===== src/rtl/toy_bus_pkg.sv =====
// Shared ToyBusAck definitions: default field widths and the packed ack payload.
package toy_bus_pkg;

    localparam int unsigned TOY_BUS_ID_W   = 4;
    localparam int unsigned TOY_BUS_DATA_W = 256;
    localparam int unsigned TOY_BUS_SB_W   = 32;

    typedef struct packed {
        logic                      opcode;
        logic [TOY_BUS_DATA_W-1:0] data;
        logic [TOY_BUS_SB_W-1:0]   sideband;
        logic [TOY_BUS_ID_W-1:0]   src_id;
        logic [TOY_BUS_ID_W-1:0]   tgt_id;
    } toy_bus_ack_t;

    localparam int unsigned TOY_BUS_ACK_W = $bits(toy_bus_ack_t);

endpackage


===== src/rtl/toy_bus_wrap_ptr.sv =====
// Circular index register that steps by one on inc and wraps explicitly at DEPTH-1,
// so non-power-of-two depths work.
module toy_bus_wrap_ptr #(
    parameter  int unsigned DEPTH = 4,
    localparam int unsigned PTR_W = $clog2(DEPTH)
) (
    input  logic             clk,
    input  logic             rst,
    input  logic             inc,
    output logic [PTR_W-1:0] ptr
);

    logic [PTR_W-1:0] ptr_q;
    logic [PTR_W-1:0] ptr_d;

    always_comb begin
        ptr_d = ptr_q;
        if (inc) begin
            ptr_d = (ptr_q == PTR_W'(DEPTH - 1)) ? '0 : ptr_q + PTR_W'(1);
        end
    end

    always_ff @(posedge clk or posedge rst) begin
        if (rst) begin
            ptr_q <= '0;
        end else begin
            ptr_q <= ptr_d;
        end
    end

    assign ptr = ptr_q;

endmodule


===== src/rtl/toy_bus_ack_slice_fifo.sv =====
// First-word-fall-through decoupling FIFO behind the ToyBusAck arbiter; in0_rdy comes
// from stored state only, which cuts the arbiter's combinational ready path.
module toy_bus_ack_slice_fifo
    import toy_bus_pkg::*;
#(
    parameter  int unsigned DEPTH  = 4,
    parameter  int unsigned DATA_W = TOY_BUS_DATA_W,
    parameter  int unsigned SB_W   = TOY_BUS_SB_W,
    parameter  int unsigned ID_W   = TOY_BUS_ID_W,
    localparam int unsigned CNT_W  = $clog2(DEPTH + 1)
) (
    input  logic              clk,
    input  logic              rst,
    input  logic              in0_vld,
    output logic              in0_rdy,
    input  logic              in0_opcode,
    input  logic [DATA_W-1:0] in0_data,
    input  logic [SB_W-1:0]   in0_sideband,
    input  logic [ID_W-1:0]   in0_src_id,
    input  logic [ID_W-1:0]   in0_tgt_id,
    output logic              out0_vld,
    input  logic              out0_rdy,
    output logic              out0_opcode,
    output logic [DATA_W-1:0] out0_data,
    output logic [SB_W-1:0]   out0_sideband,
    output logic [ID_W-1:0]   out0_src_id,
    output logic [ID_W-1:0]   out0_tgt_id,
    output logic [CNT_W-1:0]  occupancy
);

    localparam int unsigned PTR_W = $clog2(DEPTH);
    localparam int unsigned PAY_W = 1 + DATA_W + SB_W + 2 * ID_W;

    logic [PAY_W-1:0] mem_q [DEPTH];
    logic [PAY_W-1:0] mem_d [DEPTH];
    logic [CNT_W-1:0] cnt_q;
    logic [CNT_W-1:0] cnt_d;
    logic [PTR_W-1:0] wr_ptr;
    logic [PTR_W-1:0] rd_ptr;
    logic [PAY_W-1:0] pay_in;
    logic             push;
    logic             pop;

    assign pay_in = {in0_opcode, in0_data, in0_sideband, in0_src_id, in0_tgt_id};

    // Ready is gated by reset so nothing is taken while the queue is being cleared.
    assign in0_rdy  = ~rst & (cnt_q != CNT_W'(DEPTH));
    assign out0_vld = (cnt_q != '0);
    assign push     = in0_vld & in0_rdy;
    assign pop      = out0_vld & out0_rdy;

    toy_bus_wrap_ptr #(.DEPTH(DEPTH)) u_wr_ptr (
        .clk (clk),
        .rst (rst),
        .inc (push),
        .ptr (wr_ptr)
    );

    toy_bus_wrap_ptr #(.DEPTH(DEPTH)) u_rd_ptr (
        .clk (clk),
        .rst (rst),
        .inc (pop),
        .ptr (rd_ptr)
    );

    always_comb begin
        mem_d = mem_q;
        cnt_d = cnt_q + CNT_W'(push) - CNT_W'(pop);
        if (push) begin
            mem_d[wr_ptr] = pay_in;
        end
    end

    always_ff @(posedge clk or posedge rst) begin
        if (rst) begin
            cnt_q <= '0;
            for (int i = 0; i < DEPTH; i++) begin
                mem_q[i] <= '0;
            end
        end else begin
            cnt_q <= cnt_d;
            mem_q <= mem_d;
        end
    end

    // Head is read straight from storage; stale when empty and qualified by out0_vld.
    assign {out0_opcode, out0_data, out0_sideband, out0_src_id, out0_tgt_id} = mem_q[rd_ptr];
    assign occupancy = cnt_q;

endmodule


===== config.mk =====
export PLATFORM = ihp-sg13g2
export DESIGN_NAME = toy_bus_ack_slice_fifo
export DESIGN_NICKNAME = d
export VERILOG_FILES = /design/src/rtl/toy_bus_pkg.sv /design/src/rtl/toy_bus_wrap_ptr.sv /design/src/rtl/toy_bus_ack_slice_fifo.sv
export SDC_FILE = /design/constraint.sdc
export NUM_CORES = 2
export LEC_CHECK = 0
export BUFFER_PORTS_ARGS = -buffer_cell sg13g2_buf_1
export CORE_ASPECT_RATIO = 0.8
export CORE_MARGIN = 24
export CORE_UTILIZATION = 58
export CTS_CLUSTER_DIAMETER = 120
export DETAILED_ROUTE_END_ITERATION = 8
export PLACE_DENSITY = 0.83
export SYNTH_ARGS = -nofsm -noshare
export SYNTH_HDL_FRONTEND = slang
export SYNTH_SLANG_ARGS = --single-unit

===== constraint.sdc =====
create_clock -name clk -period 28 [get_ports clk]
set_clock_uncertainty 0.05 [all_clocks]
set_input_delay 1.4 -clock clk [delete_from_list [all_inputs] [get_ports clk]]
set_output_delay 1.4 -clock clk [all_outputs]
set_load 0.03 [all_outputs]

Word-level counts from Yosys, hierarchy flattened:

Index checks and enable logic that the tools add are counted.

* register bits: 1195
* bits of input ports: 301
* output and inout bits: 302

* add/subtract/negate cells: 4
* magnitude comparators: 3
* equal/unequal tests: 3
* muxes and demuxes: 8
* bitwise gates (word level): 6
* reduce and logical (&&, ||, !) cells: 2

Operator list (number)
* $bwmux W1188: 1
* $mux W297: 3
* $bmux W297 S2: 1
* $demux W297 S2: 1
* $ge A3 B3 Y1 const B: 2
* $not A2 Y3: 2
* $add A2 B1 Y2 const B: 2
* $eq A2 B2 Y1 const B: 2
* $mux W2: 2
* $add A3 B1 Y3: 1
* $and A1 B1 Y1: 3
* $lt A3 B1 Y1 const B: 1
* $ne A3 B3 Y1 const B: 1
* $reduce_bool A3 Y1: 1
* $sub A3 B1 Y3: 1
* $logic_and A1 B1 Y1: 1
* $not A1 Y1: 1

Logic depth before layout (Yosys ltp):

* word-level depth: 6
* mapped depth: 10
* mapped depth without buffers: 4

Modules after synthesis:

From an unflattened synthesis, not the netlist that was laid out.

* cell total of the unflattened synthesis: 2936
* area total of the unflattened synthesis: 96419.0 µm²

Modules (own cells, without submodules)
* toy_bus_ack_slice_fifo: times used 1, cells an instance 2924, area each 96132.4 µm²
* toy_bus_wrap_ptr: times used 2, cells an instance 6, area each 143.3 µm²

Worst setup path before layout:

OpenSTA, ideal clock, no wires.

* path type: input -> output
* start: input port rst
* end: output port in0_rdy
* arrival time: 1.608 ns
* slack: 24.942 ns
* cell stages on the path: 1
* buffers on the path: 0
* path through: a21oi_1

* cells in the longest elaborated chain, start to end: 2

RTL lines
* start, declared: line toy_bus_ack_slice_fifo.sv:13 `input logic rst,`
* $not A1 Y1: line toy_bus_ack_slice_fifo.sv:47 `assign in0_rdy = ~rst & (cnt_q != CNT_W'(DEPTH));`
* $and A1 B1 Y1: line toy_bus_ack_slice_fifo.sv:47
* end, declared: line toy_bus_ack_slice_fifo.sv:15 `output logic in0_rdy,`

No other way between the ends.

Final worst setup path:

* start: register u_rd_ptr.ptr_q[1] (netlist: u_rd_ptr.ptr[1])
* end: output port out0_src_id[2]

* cells in the longest elaborated chain, start to end: 4

RTL lines
* start, declared: line toy_bus_wrap_ptr.sv:13 `logic [PTR_W-1:0] ptr_q;`
* start signal, assigned: line toy_bus_wrap_ptr.sv:27 `ptr_q <= ptr_d;`
* $not A2 Y3 (implied by the code): line toy_bus_ack_slice_fifo.sv:87 `assign {out0_opcode, out0_data, out0_sideband, out0_src_id, out0_tgt_id} = mem_q[rd_ptr];`
* $bmux W297 S2: line toy_bus_ack_slice_fifo.sv:87
* $mux W297 (implied by the code) (2 in a row): line toy_bus_ack_slice_fifo.sv:87
* end, declared: line toy_bus_ack_slice_fifo.sv:26 `output logic [ID_W-1:0] out0_src_id,`

No other way between the ends. The select of a mux whose other input is x is not followed.

==> results.md <==
- Leakage: 4432 nW
- Total routed wirelength: 182400 um
- Drt first pass iters: 5
- CP startpoint kind: register
- Total GRT Usage: 0.1103
- VDD IR-drop max: 1460 uV
- Starting Density: 0.5891
- Post-route antenna net violation count: 0
- Final hold viol count: 0
- Mapped Area: 96270 sq um
- Diodes inserted: 0
- CTS tree: built
- Hold crit path type: register to register
- DP Wirelength: 137400 um
- Number of synthesized register bits: 1195
- Register area: roughly 59000 sq um
- Setup TNS: 0 ps
- CP max FO: 8
- Outcome: finished, violations left
- Proportion of layout cells with a drive suffix above 1: 0.05280
- Top cell type's share of synthesized area: 0.6081
- Cells taking the most area after synthesis: dfrbpq_1, mux2_1, mux4_1
- # hold bufs at CTS: 0
- R2R cell count: 11
- Crit path cell chain: buf_1 > buf_1 > buf_1 > buf_1 > buf_1 > buf_1 > mux4_1 > buf_1
- F_max: 0.2151 GHz
- Core ar.: 163400 sq um
- Finished Layout Cells: about 4000
- Max-Cap Viols: 0
- Die Span X: 503.5 um
- Synth Net Count: about 3200
- CTS buffer count: roughly 200
- Num rows: 95
- Worst-Skew Late Latency: 400 ps
- RD Place Congestion: approximately 0.56
- Period minus WS final: 4648 ps
- Tapcells: 0
- Largest net degree at the start of global routing: 17
- Clock sinks: around 1200
- Crit Path Class: register to primary output
- Crit path capture type: primary output
- Synth unique cells: 25
- Post_cts resized: 0
- CTS Buffer Depth: 4
- Dominant cell type by area after synthesis: dfrbpq_1
- Worst-Margin Slew: 450.9 ps
- Max stage delay on crit path: 410 ps
- Residual DRC: 0
- Metal4 wire length: 1670 um
- CP max-delay cell: buf_1
- Die height: just over 400 um
- Syn Inst Count: 2937
- List of most frequent post-synthesis cells: dfrbpq_1, mux2_1, mux4_1
- Setup-violating endpoint count in the final report: 0
- Via density: 7.192
- Drt first-iter violations: 1351
- Power density over the cells: ~70 nW/um^2
- CP most frequent cell: buf_1
- DR vias: 28870
- Area of the multi-input gates: 33230 sq um
- Max-fanout violation count: 1
- Die area: ~210000 sq um
- Fillers: 6318
- CTS clk-pin slew, worst paths: around 20 ps
- Clock root cell: buf_16
- Antenna violations before repair: 0
- Final nets: 4307
- Vias in the first global route: 33090
- Drt wl/cell: 45.43 um
- Crit path DAT: ~3200 ps
- Leading cell type by number of instances after synthesis: dfrbpq_1
- Ports: 603
- Max-slew headroom: 0.8202
- GR Overflow Total: 0
- Sequential area share after synthesis: 0.6081
- Power, Total: 7.622 mW
- Metal3 routed WL: between 80000 and 90000 um
- H-tree depth: 5
- Synthesis warning total: 1
- Count of final max-slew check failures: 0
- Mean post-synth cell area: 32.78 sq um
- Final worst-path cycle share: 0.1660
- Post-CTS setup buffers: 0
- Max Used Layer: Metal5
- RSZ-0062 raised after global routing: no
- Metal2 wire length: between 90000 and 100000 um
- Top_reg_cell synth: dfrbpq_1
- Violated checks: fanout limit
- Hold path depth: 1
- Area growth, synth to finish: 13.44%
- WP data required: 26550 ps
- First-pass GRT wire length: 269900 um
- IO Port Bufs: 602
- Placed Cells incl. Taps: ~3800
## sequential cells by signal, summed over array words and instances (netlist names)
| register | flops |
|---|---|
| mem_q | 1188 |
| occupancy | 3 |
| u_rd_ptr.ptr | 2 |
| u_wr_ptr.ptr | 2 |
## worst max-delay path: cells and delay by family (launching register included)
family   cells  cell delay, ps
flops        1             260
mux          1             340
buf+inv      7            2180
## stage by stage
stage | util | worst slack (ps) | hold slack (ps) | instance area, sq um
after floorplan | - | 6346 | 248.7 | 96270
after global placement | 0.6100 | 23810 | 258.0 | 99680
after detailed placement | 0.6100 | 23730 | 259.3 | 99680
after CTS | 0.6683 | 23240 | 266.6 | 109200
after global routing | 0.6683 | 23080 | 271.0 | 109200
final | 0.6683 | 23350 | 263.2 | 109200
## cells in the final DEF (no fill, tap or decap)
master / count
a21oi_1: 3
a21oi_2: 1
a221oi_1: 1
a22oi_1: 1
and3_1: 1
buf_1: 1086
buf_16: 210
dfrbpq_1: 1195
inv_1: 4
mux2_1: 1188
mux4_1: 297
nand2_1: 5
nand2b_1: 1
nand3_1: 4
nand3b_1: 3
nor2_1: 1
nor2_2: 1
nor2b_1: 3
nor3_1: 1
o21ai_1: 4
xnor2_1: 4
xor2_1: 1
## area by class of cell
cell class / instances / area share
Multi-Input combinational cell: 1520 / 0.3043
Inverter: 4 / 0.0001994
Sequential cell: 1195 / 0.5361
Timing Repair Buffer: 1086 / 0.07217
Clock buffer: 210 / 0.08723
## cell families (layout without fill, tap and decap cells)
| family | Yosys count | after routing | share of synthesized area |
|---|---|---|---|
| XOR/XNOR | 5 | 5 | 0.0007539 |
| AND/OR/NAND/NOR | 20 | 20 | 0.001941 |
| buffers and inverters | 222 | 1300 | 0.04667 |
| multiplexers | 1485 | 1485 | 0.3415 |
| AO/OA/AOI/OAI | 10 | 10 | 0.001074 |
| flip-flops | 1195 | 1195 | 0.6081 |
## worst paths after layout
| check | start | to | slack [ps] |
|---|---|---|---|
| max | u_rd_ptr.ptr[1] | out0_src_id[2] | 23350 |
| min | mem_q[1163] | mem_q[1163] | 260 |
| max reg2reg | occupancy[0] | mem_q[494] | 24980 |
| min reg2reg | mem_q[1163] | mem_q[1163] | 260 |
| max in group asynchronous | rst | mem_q[594] | 24520 |
| min in group asynchronous | rst | mem_q[1015] | 1300 |
## report_power, final
group          switching [mW]  internal (mW)  total (mW)
sequential              0.310           3.47        3.79
clock                   0.521           1.09        1.61
combinational            1.10           1.13        2.22
## metal layers
layer / vias to the layer above / GRT usage
Metal3: 237 / 0.1898
Metal5: - / 0.0002936
Metal4: 4 / 0.0003568
Metal2: 14150 / 0.2563
Metal1: 14490 / -
No activity file was read; power rests on OpenSTA's default activity.
